--- src/rtl/leaf_merge_pkg.sv ---
// Shared defaults, source-index width and the FIFO entry layout for the leaf stream merger.
package leaf_merge_pkg;

  localparam int NUM_IN = 5;
  localparam int DATA_W = 16;
  localparam int DEPTH  = 4;
  localparam int SRC_W  = (NUM_IN > 1) ? $clog2(NUM_IN) : 1;

  typedef struct packed {
    logic [SRC_W-1:0]  src;
    logic [DATA_W-1:0] data;
  } entry_t;

  // Ascending successor of a stream index, wrapping back to 0 after n-1.
  function automatic int next_index(input int idx, input int n);
    return (idx + 1 >= n) ? 0 : idx + 1;
  endfunction

endpackage

--- src/rtl/leaf_merge_fifo.sv ---
// Synchronous FIFO of {src, data} entries with naturally wrapping pointers and an occupancy counter.
module leaf_merge_fifo
  import leaf_merge_pkg::*;
#(
  parameter int  DEPTH   = leaf_merge_pkg::DEPTH,
  parameter type entry_t = leaf_merge_pkg::entry_t,
  localparam int PTR_W   = $clog2(DEPTH)
) (
  input  logic         clk,
  input  logic         rst,
  input  logic         push,
  input  logic         pop,
  input  entry_t       wr_entry,
  output entry_t       rd_entry,
  output logic         full,
  output logic         empty,
  output logic [PTR_W:0] count
);

  entry_t           mem [DEPTH];
  logic [PTR_W-1:0] wr_ptr;
  logic [PTR_W-1:0] rd_ptr;
  logic             do_push;
  logic             do_pop;

  assign empty    = (count == '0);
  assign full     = (count == (PTR_W+1)'(DEPTH));
  assign do_pop   = pop && !empty;
  // A full FIFO still accepts a write when the head leaves in the same cycle.
  assign do_push  = push && (!full || do_pop);
  assign rd_entry = mem[rd_ptr];

  always_ff @(posedge clk) begin
    if (do_push) begin
      mem[wr_ptr] <= wr_entry;
    end
  end

  always_ff @(posedge clk) begin
    if (rst) begin
      wr_ptr <= '0;
      rd_ptr <= '0;
      count  <= '0;
    end else begin
      if (do_push) begin
        wr_ptr <= wr_ptr + PTR_W'(1);
      end
      if (do_pop) begin
        rd_ptr <= rd_ptr + PTR_W'(1);
      end
      case ({do_push, do_pop})
        2'b10:   count <= count + (PTR_W+1)'(1);
        2'b01:   count <= count - (PTR_W+1)'(1);
        default: count <= count;
      endcase
    end
  end

endmodule

--- src/rtl/leaf_stream_merger.sv ---
// Round-robin merge of NUM_IN valid/ready leaf streams into one buffered output stream tagged with its source index.
module leaf_stream_merger
  import leaf_merge_pkg::*;
#(
  parameter int  NUM_IN = leaf_merge_pkg::NUM_IN,
  parameter int  DATA_W = leaf_merge_pkg::DATA_W,
  parameter int  DEPTH  = leaf_merge_pkg::DEPTH,
  localparam int SRC_W  = (NUM_IN > 1) ? $clog2(NUM_IN) : 1,
  localparam int CNT_W  = $clog2(DEPTH) + 1
) (
  input  logic                     clk,
  input  logic                     rst,
  input  logic [NUM_IN-1:0]        in_valid,
  input  logic [NUM_IN*DATA_W-1:0] in_data,
  output logic [NUM_IN-1:0]        in_ready,
  output logic                     out_valid,
  output logic [DATA_W-1:0]        out_data,
  output logic [SRC_W-1:0]         out_src,
  input  logic                     out_ready,
  output logic [CNT_W-1:0]         count
);

  // Entry layout follows this instance's widths, which may differ from the package defaults.
  typedef struct packed {
    logic [SRC_W-1:0]  src;
    logic [DATA_W-1:0] data;
  } merge_entry_t;

  logic [SRC_W-1:0] rr;
  logic [SRC_W-1:0] grant_idx;
  logic             found;
  logic             space;
  logic             push;
  logic             pop;
  logic             full;
  logic             empty;
  int               idx;
  merge_entry_t     wr_entry;
  merge_entry_t     rd_entry;

  assign pop   = !empty && out_ready;
  assign space = !full || pop;

  always_comb begin
    found     = 1'b0;
    grant_idx = '0;
    idx       = int'(rr);
    for (int k = 0; k < NUM_IN; k++) begin
      if (!found && in_valid[idx]) begin
        found     = 1'b1;
        grant_idx = SRC_W'(idx);
      end
      idx = next_index(idx, NUM_IN);
    end
  end

  assign push = found && space && !rst;

  always_comb begin
    in_ready = '0;
    if (push) begin
      in_ready[grant_idx] = 1'b1;
    end
  end

  assign wr_entry.src  = grant_idx;
  assign wr_entry.data = in_data[int'(grant_idx)*DATA_W +: DATA_W];

  always_ff @(posedge clk) begin
    if (rst) begin
      rr <= '0;
    end else if (push) begin
      rr <= SRC_W'(next_index(int'(grant_idx), NUM_IN));
    end
  end

  leaf_merge_fifo #(
    .DEPTH   (DEPTH),
    .entry_t (merge_entry_t)
  ) u_fifo (
    .clk      (clk),
    .rst      (rst),
    .push     (push),
    .pop      (pop),
    .wr_entry (wr_entry),
    .rd_entry (rd_entry),
    .full     (full),
    .empty    (empty),
    .count    (count)
  );

  assign out_valid = !empty;
  assign out_data  = rd_entry.data;
  assign out_src   = rd_entry.src;

endmodule

--- config.mk ---
export PLATFORM = asap7
export DESIGN_NAME = leaf_stream_merger
export DESIGN_NICKNAME = d
export VERILOG_FILES = /design/src/rtl/leaf_merge_pkg.sv /design/src/rtl/leaf_merge_fifo.sv /design/src/rtl/leaf_stream_merger.sv
export SDC_FILE = /design/constraint.sdc
export NUM_CORES = 1
export LEC_CHECK = 0
export BUFFER_PORTS_ARGS = -buffer_cell BUFx2_ASAP7_75t_R
export CELL_PAD_IN_SITES_DETAIL_PLACEMENT = 1
export CELL_PAD_IN_SITES_GLOBAL_PLACEMENT = 1
export CORE_MARGIN = 1
export CORE_UTILIZATION = 49
export CORNER = BC
export CTS_CLUSTER_DIAMETER = 15
export CTS_CLUSTER_SIZE = 28
export DETAILED_ROUTE_END_ITERATION = 6
export PLACE_DENSITY_LB_ADDON = 0.1
export SYNTH_ARGS = -nofsm -noshare
export SYNTH_HDL_FRONTEND = slang
export SYNTH_HIERARCHICAL = 1
export SYNTH_MINIMUM_KEEP_SIZE = 0
export SYNTH_SLANG_ARGS = --single-unit
--- constraint.sdc ---
# times in ps, capacitances in fF
create_clock -name clk -period 872 [get_ports clk]
set_input_delay 130.8 -clock clk [delete_from_list [all_inputs] [get_ports clk]]
set_output_delay 130.8 -clock clk [all_outputs]
set_load 1 [all_outputs]
=== Word level (Yosys, flattened, before mapping) ===
Memories as Yosys holds them, arrays and structs flattened. A register that Yosys moved wholly into a read port is not among the register bits.
Cells that the tools add are included.

* Memories: 1
* Output and inout bits: 28
* Memory bits (writable): 76
* Register bits after elaboration: 10
* Input port bits: 88
* Word-level logic and storage cells: 88

* $add $sub $neg: 9
* Shift operators: 1
* Eq/ne operators: 3
* Order comparisons: 12
* Mux-type cells: 37
* Reductions and logical operators: 21

{| class="wikitable"
|+ Memories
! name !! depth !! bits a word !! read ports !! clocked after Yosys merged registers in !! write ports !! line !! text
|-
| u_fifo.mem || 4 || 19 || 1 || 1 || 1 || leaf_merge_fifo.sv:20 || <nowiki>entry_t mem [DEPTH];</nowiki>
|}

{| class="wikitable"
|+ Operator list
! kind !! number
|-
| $ge 32x4->1 const B || 4
|-
| $shiftx 80x8->16 || 1
|-
| $mux 3 || 6
|-
| $mux 1 || 17
|-
| $bmux 1 s3 || 5
|-
| $logic_and 1x1->1 || 10
|-
| $mux 5 || 2
|-
| $add 3x1->4 const B || 2
|-
| $lt 3x4->1 const B || 2
|-
| $add 6x1->7 const B || 1
|-
| $logic_not 1->1 || 7
|-
| $lt 7x4->1 const B || 1
|-
| $mux 7 || 1
|-
| $add 5x1->6 const B || 1
|-
| $lt 6x4->1 const B || 1
|-
| $mux 6 || 1
|-
| $pmux 3 s2 || 1
|-
| $add 4x1->5 const B || 1
|-
| $lt 5x4->1 const B || 1
|-
| $add 2x1->2 const B || 2
|-
| $ge 4x3->1 const B || 1
|-
| $lt 4x4->1 const B || 1
|-
| $mux 2 || 2
|-
| $mux 4 || 1
|-
| other kinds (10) || 11
|}

=== Depth between registers and ports, before layout ===
Gate-level depths: netlist (run 1).

* Depth in word-level cells: 22
* Depth in mapped cells: 14
* Gate-level depth less buffers: 12

=== Cells and area by module ===
Netlist (run 1), hierarchy kept.

{| class="wikitable"
|+ By module, submodules not included
! module !! cells an instance !! times used !! seq. area each (um2) !! area each (um2)
|-
| leaf_merge_fifo || 508 || 1 || 24.786 || 60.959
|-
| leaf_stream_merger || 266 || 1 || 0.875 || 34.365
|}

=== Worst setup path after synthesis (run 1) ===
No wires, ideal clock.

* Path kind: in2out
* From: input port in_valid[0]
* To: output port in_ready[4]
* Required time: 741.2 ps
* Data arrival time: 314.1 ps
* Path slack: 427.1 ps
* Stages on the path: 9
* Buffers on the path: 1
* Path through: AND2x2 AO21x1 AOI221x1 AND4x2 AO221x1 NOR2x2 INVx3 BUFx6f AND2x2

* Word-level cells in the longest chain between the ends: 20
* Elaborated cells between the ends (all ways): 40
* Those cells by class: 2 x order compare; 27 x mux; 11 x reduce/logical

{| class="wikitable"
|+ Ends and longest elaborated chain
! item !! line !! text
|-
| from (decl) || leaf_stream_merger.sv:13 || <nowiki>input logic [NUM_IN-1:0] in_valid,</nowiki>
|-
| $bmux 1 s3 || leaf_stream_merger.sv:49 || <nowiki>if (!found && in_valid[idx]) begin</nowiki>
|-
| $mux 1 (implied by the code) || leaf_stream_merger.sv:49 ||
|-
| $mux 1 || leaf_stream_merger.sv:49 ||
|-
| $logic_not 1->1 || leaf_stream_merger.sv:49 ||
|-
| $logic_and 1x1->1 || leaf_stream_merger.sv:49 ||
|-
| $mux 1 || leaf_stream_merger.sv:49 ||
|-
| $logic_not 1->1 || leaf_stream_merger.sv:49 ||
|-
| $logic_and 1x1->1 || leaf_stream_merger.sv:49 ||
|-
| [... 5 more ...] || -- ||
|-
| $logic_and 1x1->1 || leaf_stream_merger.sv:49 ||
|-
| $mux 3 (*) || leaf_stream_merger.sv:49 ||
|-
| net grant_idx[2] || leaf_stream_merger.sv:30 || <nowiki>logic [SRC_W-1:0] grant_idx;</nowiki>
|-
| $lt 3x4->1 (implied by the code) or $ge 3x1->1 (tied branches) || leaf_stream_merger.sv:62 || <nowiki>in_ready[grant_idx] = 1'b1;</nowiki>
|-
| $logic_and 1x1->1 (implied by the code) || leaf_stream_merger.sv:62 ||
|-
| $mux 1 (implied by the code) || leaf_stream_merger.sv:62 ||
|-
| $demux 1 s3 (*) || leaf_stream_merger.sv:62 ||
|-
| $mux 5 (*) || leaf_stream_merger.sv:61 || <nowiki>if (push) begin</nowiki>
|-
| to (decl) || leaf_stream_merger.sv:15 || <nowiki>output logic [NUM_IN-1:0] in_ready,</nowiki>
|}

The timed path passes the listed nets; every way through them passes the cells marked *. The select of a mux whose other input is x is not followed.

=== Worst setup path after layout (run 1) ===
* From: register rr[0]
* To: output port in_ready[0]

* Word-level cells in the longest chain between the ends: 22
* Elaborated cells between the ends (all ways): 52
* Those cells by class: 4 x add/sub; 6 x order compare; 31 x mux; 11 x reduce/logical

{| class="wikitable"
|+ Ends and longest elaborated chain
! item !! line !! text
|-
| from (decl) || leaf_stream_merger.sv:29 || <nowiki>logic [SRC_W-1:0] rr;</nowiki>
|-
| from (signal assigned) || leaf_stream_merger.sv:73 || <nowiki>rr <= SRC_W'(next_index(int'(grant_idx), NUM_IN));</nowiki>
|-
| $add 3x1->4 || leaf_merge_pkg.sv:16 || <nowiki>return (idx + 1 >= n) ? 0 : idx + 1;</nowiki>
|-
| $ge 32x4->1 || leaf_merge_pkg.sv:16 ||
|-
| $mux 4 || leaf_merge_pkg.sv:16 ||
|-
| $add 4x1->5 or $bmux 1 s3 (tied branches) || leaf_merge_pkg.sv:16, leaf_stream_merger.sv:49 ||
|-
| $ge 32x4->1 or $mux 1 (tied branches) || leaf_merge_pkg.sv:16, leaf_stream_merger.sv:49 ||
|-
| $mux 5 or $mux 1 (tied branches) || leaf_merge_pkg.sv:16, leaf_stream_merger.sv:49 ||
|-
| $add 5x1->6 (tied with other cells) || leaf_merge_pkg.sv:16 ||
|-
| $ge 32x4->1 or $mux 1 (tied branches) || leaf_merge_pkg.sv:16, leaf_stream_merger.sv:49 ||
|-
| [... 6 more ...] || -- ||
|-
| $mux 1 (implied by the code) or $logic_not 1->1 (tied branches) || leaf_stream_merger.sv:49 ||
|-
| $logic_and 1x1->1 || leaf_stream_merger.sv:49 ||
|-
| $mux 3 || leaf_stream_merger.sv:49 ||
|-
| $lt 3x4->1 (implied by the code) or $ge 3x1->1 (tied branches) || leaf_stream_merger.sv:62 ||
|-
| $logic_and 1x1->1 (implied by the code) || leaf_stream_merger.sv:62 ||
|-
| $mux 1 (implied by the code) || leaf_stream_merger.sv:62 ||
|-
| $demux 1 s3 || leaf_stream_merger.sv:62 ||
|-
| $mux 5 (*) || leaf_stream_merger.sv:61 ||
|}

Every way passes the cells marked *; elsewhere a longest branch is shown, timed or not. The select of a mux whose other input is x is not followed.

==> flow_summary.yaml, run 1 <==
routing:
  wl_per_cell_um: 2.42
  m4WireLength_um: 230
  wl_m2_um: 898
  detail_route.first_pass.iterations: 4
  drc: 0
  vias: 7375
  wl_m3_um: 1080
  postRouteWirelength_um: 2260
  via_per_inst: 7.89
  drtIter0Drc: 196
  drtAntennaViolNets: 0
layout:
  syn2layout_area_growth_pct: 6.03
  n_antenna_cell: 0
  drive_above_1_share_pct: 40.1
  fin_nets: 916
  stdcell_area_um2: 101
  final_cells: 935
synth:
  synth_most_common_cell: "AND4x1"
  synth_warnings: 33
  netlist_instances: 774
  yosys_register_bits: 88
  synthDistinctLibCells: 47
  yosysTopAreaCell: "DFFHQNx1"
  synth_compound_area_share_pct: 34.9
  async_flop_share_pct: 0
  synth-xor-area-share_pct: 0.336
  avgSynthCellArea_um2: 0.123
  synth_common_cells: "112 x AND4x1, 101 x AO21x1, 89 x INVx1, 88 x DFFHQNx1, 49 x OA31x2"
  synth_area_um2: 95.3
  synthAdderAreaFrac_pct: 0
  synth_comb_area_leader: "compound AO/OA/AOI/OAI gates"
  synth-main-ff-cell: "DFFHQNx1"
  synth_simple_gate_area_share_pct: 25.1
  synth_seq_area_share_pct: 26.9
  yosys.area.top_type_share_pct: 26.9
  syn_nets: 862
  synth.area.top_cells: "DFFHQNx1 27%, AND4x1 12%, OA31x2 11%"
setup_path:
  cp-startpoint: "rr[0]"
  regToRegStartpoint: "rr[0]"
  path_buf_inv: 2
  critPathMaxFanout: 33
  r2r_cells: 10
  cp.required_ps: 741
  r2r_slack_ps: 413
  critical_path.cell_chain: "INVx1 > AND2x2 > AOI221x1 > AND4x2 > NAND3x1 > AND3x1 > AND3x1 > AND2x2 > BUFx2"
  critPathLaunchType: "flop"
  worstSetupPathType: "reg2out"
  crit_family: "simple AND/OR/NAND/NOR gates"
  arrival_ps: 423
  r2r_end: "u_fifo/mem[1][10]"
  crit_slowest_cell: "DFFHQNx1"
  end_kind: "output pin"
  critical-path-max-stage-delay_ps: 77
min_path:
  hold_depth: 1
  holdPathEnd: "u_fifo/mem[1][12]"
  hold_class: "reg2reg"
  min_from: "u_fifo/mem[1][12]"
floorplan:
  start_util_pct: 49.9
  ios: 116
  placementRows: 51
  die_y_um: 15.9
  die_w_um: 15.9
  die_area_um2: 254
  coreArea_um2: 191
sta:
  max_slew_margin_pct: 16.1
  worst-slew-pin-transition_ps: 269
  finalHoldViolations: 0
  post-route-min-period_ps: 554
  maxSlewViolCount: 0
  max_freq_mhz: 1810
  fin_skew_ps: 3.58
  post-route-period-util_pct: 63.5
  finalSetupViolations: 0
  setup_tns_ps: 0
  grt_setup_unrepaired: "no"
placed_design:
  io_buffers: 115
  gp_congestion: 0.547
  dp_hpwl_um: 1550
  dpl-instance-area_um2: 99.4
  dp.cells: 919
power_and_ir_drop:
  leakage_nw: 61.0
  ir_drop_mv: 3.89
  power.density_mw_per_mm2: 13500
  total_power_mw: 1.37
clock_tree:
  clock_sink_count: 88
  cts_tree: "done"
  cts_buffer_depth: 2
  htreeDepth: 3
  cts_root_buffer: "BUFx4"
  numCtsBuffers: 9
  cts.repair.resized: 0
  clk_latency_ps: 48
  postCtsHoldBufs: 0
  clk_pin_slew_worst_paths_ps: 20
  cts_setup_buffers: 0
job:
  maxCapViolations: 0
global_route:
  grt_max_degree: 79
  grt_pass1_vias: 7141
  grt_pass1_wl_um: 3510
  groute.usage.overall_pct: 10.7
  gr-total-overflow: 0
run_status:
  outcome: "finished, final reports clean"
-- flip-flops by register name, summed over array words and instances (netlist names), named ones only --
| signal | flops |
|---|---|
| rr | 3 |
| u_fifo/count | 3 |
| u_fifo/mem | 76 |
| u_fifo/rd_ptr | 2 |
| u_fifo/wr_ptr | 2 |
-- per-layer routing --
layer / vias up / share of wire [%] / global-route usage, %
M7: - / 0 / 0
M4: 57 / 10 / 3.11
M5: 0 / 2.5 / 2.16
M3: 394 / 48 / 21.5
M2: 4017 / 40 / 25.1
M1: 2907 / - / -
M6: 0 / 0 / 0
-- layout make-up --
class | instances | area, um^2
Multi-Input combinational cell | 513 | 57.6
Sequential cell | 88 | 25.7
Tap cell | 102 | 2.97
Clock inverter | 3 | 0.292
Timing Repair Buffer | 118 | 8.65
Inverter | 98 | 4.56
Clock buffer | 13 | 1.34
Fill cell | 1345 | 90.0
-- worst max path at each step --
stage	end	slack [ps]	depth (start not counted)
after CTS	in_ready[0]	320	9
after global placement	in_ready[0]	342	10
final	in_ready[0]	318	9
after floorplan	in_ready[4]	427	9
after global routing	in_ready[0]	304	9
after detailed placement	in_ready[0]	336	10
-- cell usage in the layout (no fill, tap or decap), types with 2 or more instances in the layout --
master and count:
AND3x2 2, AO211x2 2, BUFx2 116, INVx2 2
BUFx3 3, AO32x1 4, OR4x1 6, AND3x1 15
OA31x2 49, BUFx4f 3, AND4x2 3, AOI22x1 5
AO31x2 3, AO21x2 22, AO21x1 101, INVx1 89
OR2x2 20, OA21x2 43, OAI21x1 3, NAND2x1 25
AOI221x1 2, AND2x2 14, DFFHQNx1 87, AND4x1 112
OR3x1 9, INVx4 3, OA211x2 24, AOI21x1 5
AND3x4 2, NOR2x1 28, NAND3x1 2, INVx3 5
BUFx4 9
-- kinds of logic after synthesis --
logic type / Yosys count
compound gates: 267
xor+xnor: 2
buf+inv: 173
flops: 88
simple gates: 244
-- metrics by stage --
stage	utilization, %	setup WS (ps)	hold slack [ps]
CTS	52.9	320	36.8
finish	52.9	318	36.9
detailed placement	52.0	336	36.7
global placement	52.0	342	36.6
global route	52.9	304	39.0
floorplan	-	427	35.5
-- power by group --
part / internal, mW / switching (mW)
Clock: 0.0371 / 0.0562
Combinational: 0.478 / 0.469
Sequential: 0.280 / 0.0469
-- worst register-to-register path, stage delays in order (launching register included) --
cell	delay (ps)
DFFHQNx1	77
AND2x2	44
AO32x1	35
AO21x2	27
OAI21x1	15
AO32x1	106
OA31x2	69
OA21x2	17
OA31x2	25
AND4x1	24
AO21x1	12
Note: power is estimated with default switching activity, not from simulation.
==> run 2: changes to the inputs <==
--- a/config.mk
+++ b/config.mk
@@ -9,7 +9,7 @@
 export CELL_PAD_IN_SITES_DETAIL_PLACEMENT = 1
 export CELL_PAD_IN_SITES_GLOBAL_PLACEMENT = 1
 export CORE_MARGIN = 1
-export CORE_UTILIZATION = 49
+export CORE_UTILIZATION = 45
 export CORNER = BC
 export CTS_CLUSTER_DIAMETER = 15
 export CTS_CLUSTER_SIZE = 28
==> constraint.sdc (replaced) <==
# times in ps, capacitances in fF
create_clock -name clk -period 514 [get_ports clk]
set_input_delay 77.1 -clock clk [delete_from_list [all_inputs] [get_ports clk]]
set_output_delay 77.1 -clock clk [all_outputs]
set_load 1 [all_outputs]
==> run 2 against run 1 <==
Against the previous run:
- clock-buffer cell count increased by 2
- wire length increased by 4.3%
- largest power group unchanged
- clock skew increased by 0.63 ps
- sequential power increased by 70%
- critical path type unchanged
- non-clock buffer count increased by 6
- global-route usage decreased by 0.56 points
- flip-flop and latch count unchanged
- sequential share of layout area decreased by 0.30 points
- setup slack got worse by 270 ps
- core utilization decreased by 3.7 points
- clock power increased by 110%
- largest cell class unchanged
- first-iteration DRC count decreased by 11%
==> flow_summary.yaml, run 2 (synthesis results as in run 1) <==
run_status:
  outcome: "finished, final reports clean"
routing:
  vias: 7311
  drtIter0Drc: 175
  via_per_inst: 7.74
  detail_route.first_pass.iterations: 4
  wl_per_cell_um: 2.50
  postRouteWirelength_um: 2360
  drtAntennaViolNets: 0
  drc: 0
layout:
  n_antenna_cell: 0
  stdcell_area_um2: 102
  top_regs: "u_fifo/mem: 76 flops, rr: 3 flops, u_fifo/count: 3 flops"
  syn2layout_area_growth_pct: 7.28
  drive_above_1_share_pct: 40.5
  fin_nets: 922
  largest_reg_flops: 76
  top_register: "u_fifo/mem"
  final_common_cell: "BUFx2"
  mostFrequentLayoutCells: "116 x BUFx2, 112 x AND4x1, 101 x AO21x1"
min_path:
  hold_class: "reg2reg"
  min_from: "u_fifo/mem[1][12]"
clock_tree:
  cts_tree: "done"
  cts_buffer_depth: 2
  postCtsHoldBufs: 0
  numCtsBuffers: 9
  clock_sink_count: 88
  cts.repair.resized: 0
  clk_pin_slew_worst_paths_ps: 21
  cts_root_buffer: "BUFx4"
  clk_latency_ps: 49
  cts_setup_buffers: 0
  htreeDepth: 3
floorplan:
  placementRows: 53
  die_y_um: 16.6
  coreArea_um2: 208
  die_w_um: 16.6
  start_util_pct: 45.9
  ios: 116
  die_area_um2: 274
sta:
  fin_skew_ps: 4.22
  maxSlewViolCount: 0
  post-route-min-period_ps: 468
  post-route-period-util_pct: 91.1
  whs_ps: 37.2
  setup_tns_ps: 0
  finalSetupViolations: 0
  finalWorstSetupSlack_ps: 45.7
  finalHoldViolations: 0
  max_slew_margin_pct: 28.9
  max_freq_mhz: 2140
  grt_setup_unrepaired: "no"
  worst-slew-pin-transition_ps: 227
job:
  maxCapViolations: 0
placed_design:
  dpl-instance-area_um2: 100
  gp_congestion: 0.543
  io_buffers: 115
  dp_hpwl_um: 1620
  post-place-ws_ps: 105
setup_path:
  cp-startpoint: "rr[0]"
  critPathLaunchType: "flop"
  regToRegStartpoint: "rr[0]"
  end_kind: "output pin"
  cp.required_ps: 437
  critPathMaxFanout: 22
  worstSetupPathType: "reg2out"
  arrival_ps: 391
global_route:
  grt_pass1_vias: 7066
  grt_pass1_wl_um: 3660
  gr-total-overflow: 0
  groute.usage.overall_pct: 10.1
  grt_max_degree: 79
power_and_ir_drop:
  ir_drop_mv: 5.86
  leakage_nw: 62.4
  total_power_mw: 2.36
  power.density_mw_per_mm2: 23100
==> run 2: worst paths after layout <==
check | to | slack [ps] | depth (start not counted)
worst max-delay path | in_ready[3] | 46 | 9
worst min-delay path | u_fifo/mem[1][12] | 37 | 1
worst max register to register | u_fifo/mem[1][4] | 99 | 11
worst min register to register | u_fifo/mem[1][12] | 37 | 1
==> run 2: final cells by class <==
type,instances,area [um^2]
clock buffers,15,2.13
fillers,1439,106
inverters,98,4.56
multi-input cells,513,57.6
flip-flops and latches,88,25.7
well taps,106,3.09
repair buffers,124,9.23
==> run 2: metal layers <==
metal  vias to the layer above  routed length, um  GRT usage [%]
M7                           -                  0              0
M6                           0                  0              0
M5                           0                 47           2.17
M4                          50                201           3.01
M3                         372               1110           20.0
M2                        3971               1000           24.0
M1                        2918                  -              -
==> run 2: worst max-delay path, stage by stage, from the launching register on <==
cell,delay [ps]
DFFHQNx1,78
INVx1,36
AND2x2,31
AOI221x1,23
AND3x2,31
OA31x2,27
NOR3x2,31
INVx3,35
AND3x2,27
BUFx2,15
==> run 2: stage by stage <==
step,util [%],std cells
3_5_place_dp,48.2,929
3_3_place_gp,48.2,929
5_1_grt,49.2,944
2_1_floorplan,-,774
4_1_cts,49.2,944
6_report,49.2,944
==> run 2: power by group <==
part | internal, mW | switching [mW] | leakage [nW]
Clock | 0.106 | 0.0883 | 1.82
Combinational | 0.808 | 0.805 | 46.5
Sequential | 0.475 | 0.0791 | 14.1
==> run 3: changes to the inputs <==
--- a/config.mk
+++ b/config.mk
@@ -15,6 +15,7 @@
 export CTS_CLUSTER_SIZE = 28
 export DETAILED_ROUTE_END_ITERATION = 6
 export PLACE_DENSITY_LB_ADDON = 0.1
+export RECOVER_POWER = 50
 export SYNTH_ARGS = -nofsm -noshare
 export SYNTH_HDL_FRONTEND = slang
 export SYNTH_HIERARCHICAL = 1
==> run 3 against run 2 <==
Against the previous run:
- setup slack got worse by 13 ps
- via count is 0.60% higher
- highest routed layer unchanged
- final area decreased by 0.11%
- maximum frequency shrank 2.7%
- worst hold slack gained 0.073 ps
- flip-flop and latch count did not move
- critical path depth up 1
- total power is essentially flat
- clock skew barely moved
- register-to-register slack worse by 8 ps
- combinational power hardly changed
- wire length stayed put
==> flow_summary.yaml, run 3 (synthesis results as in run 1) <==
placed_design:
  post-place-ws_ps: 105
  dp_hpwl_um: 1620
  gp_congestion: 0.543
  dp.cells: 929
  io_buffers: 115
setup_path:
  arrival_ps: 404
  critPathLaunchType: "flop"
  worstSetupPathType: "reg2out"
  cp.required_ps: 437
  critPathMaxFanout: 33
  end_kind: "output pin"
  r2r_slack_ps: 91
sta:
  finalSetupViolations: 0
  post-route-period-util_pct: 93.7
  post-route-min-period_ps: 482
  max_freq_mhz: 2080
  setup_tns_ps: 0
  finalHoldViolations: 0
  worst-slew-pin-transition_ps: 228
  max_slew_margin_pct: 28.7
  maxSlewViolCount: 0
  whs_ps: 37.2
  finalWorstSetupSlack_ps: 32.5
  grt_setup_unrepaired: "no"
  fin_skew_ps: 4.23
clock_tree:
  postCtsHoldBufs: 0
  htreeDepth: 3
  cts.repair.resized: 0
  cts_buffer_depth: 2
  clk_latency_ps: 49
  numCtsBuffers: 9
  cts_setup_buffers: 0
  cts_root_buffer: "BUFx4"
  cts_tree: "done"
  clock_sink_count: 88
  clk_pin_slew_worst_paths_ps: 21
routing:
  wl_per_cell_um: 2.50
  vias: 7355
  drc: 0
  postRouteWirelength_um: 2360
  detail_route.first_pass.iterations: 4
  via_per_inst: 7.79
  drtAntennaViolNets: 0
  drtIter0Drc: 178
layout:
  top_register: "u_fifo/mem"
  fin_nets: 922
  top_regs: "u_fifo/mem: 76 flops, rr: 3 flops, u_fifo/count: 3 flops"
  drive_above_1_share_pct: 40.0
  fin_util_pct: 49.1
  final_common_cell: "BUFx2"
  n_antenna_cell: 0
  largest_reg_flops: 76
  syn2layout_area_growth_pct: 7.16
  final_cells: 944
  mostFrequentLayoutCells: "119 x BUFx2, 113 x AND4x1, 101 x AO21x1"
floorplan:
  die_w_um: 16.6
  die_area_um2: 274
  placementRows: 53
  start_util_pct: 45.9
  die_y_um: 16.6
  coreArea_um2: 208
  ios: 116
min_path:
  hold_class: "reg2reg"
global_route:
  groute.usage.overall_pct: 10.1
  grt_pass1_vias: 7066
  gr-total-overflow: 0
  grt_max_degree: 79
  grt_pass1_wl_um: 3660
power_and_ir_drop:
  leakage_nw: 62.2
  power.density_mw_per_mm2: 23100
  ir_drop_mv: 5.94
run_status:
  outcome: "finished, final reports clean"
job:
  maxCapViolations: 0
run 3: power breakdown:
group	switching, mW	leakage (nW)	internal, mW
clock	0.0884	1.82	0.106
combinational	0.805	46.3	0.806
sequential	0.0792	14.1	0.475
total	0.973	62.2	1.39
run 3: through the flow:
stage               power, mW  instance area (um^2)
floorplan                2.08                  95.3
global placement         2.16                   100
detailed placement       2.18                   100
CTS                      2.36                   102
global route             2.44                   102
finish                   2.36                   102
run 3: routing by layer:
| layer | share of wire, % | up-vias | GRT usage, % | wire [um] |
|---|---|---|---|---|
| M6 | 0 | 0 | 0 | 0 |
| M1 | - | 2918 | - | - |
| M5 | 2.0 | 0 | 2.17 | 47 |
| M3 | 47 | 378 | 20.0 | 1120 |
| M4 | 8.6 | 49 | 3.01 | 203 |
| M2 | 42 | 4010 | 24.0 | 994 |
| M7 | 0 | - | 0 | 0 |
run 3: worst paths after layout:
| path | startpoint | endpoint | cells past startpoint |
|---|---|---|---|
| worst min-delay path | u_fifo/mem[1][12] | u_fifo/mem[1][12] | 1 |
| worst max register to register | rr[0] | u_fifo/mem[2][15] | 11 |
| worst max-delay path | rr[0] | in_ready[0] | 10 |
| worst min register to register | u_fifo/mem[1][12] | u_fifo/mem[1][12] | 1 |
run 3: area by class of cell:
| class | count | area, um^2 |
|---|---|---|
| fillers | 1439 | 106 |
| well taps | 106 | 3.09 |
| multi-input cells | 513 | 57.5 |
| repair buffers | 124 | 9.19 |
| clock buffers | 15 | 2.13 |
| inverters | 98 | 4.52 |
| flip-flops and latches | 88 | 25.7 |
run 3: worst max-delay path: stages (launching register included):
cell      delay, ps
DFFHQNx1         76
INVx1            40
AND2x2           26
AOI221x1         26
AND4x1           29
NAND3x1          16
BUFx2            44
AND3x1           37
AND3x1           25
AND2x2           17
BUFx2            14
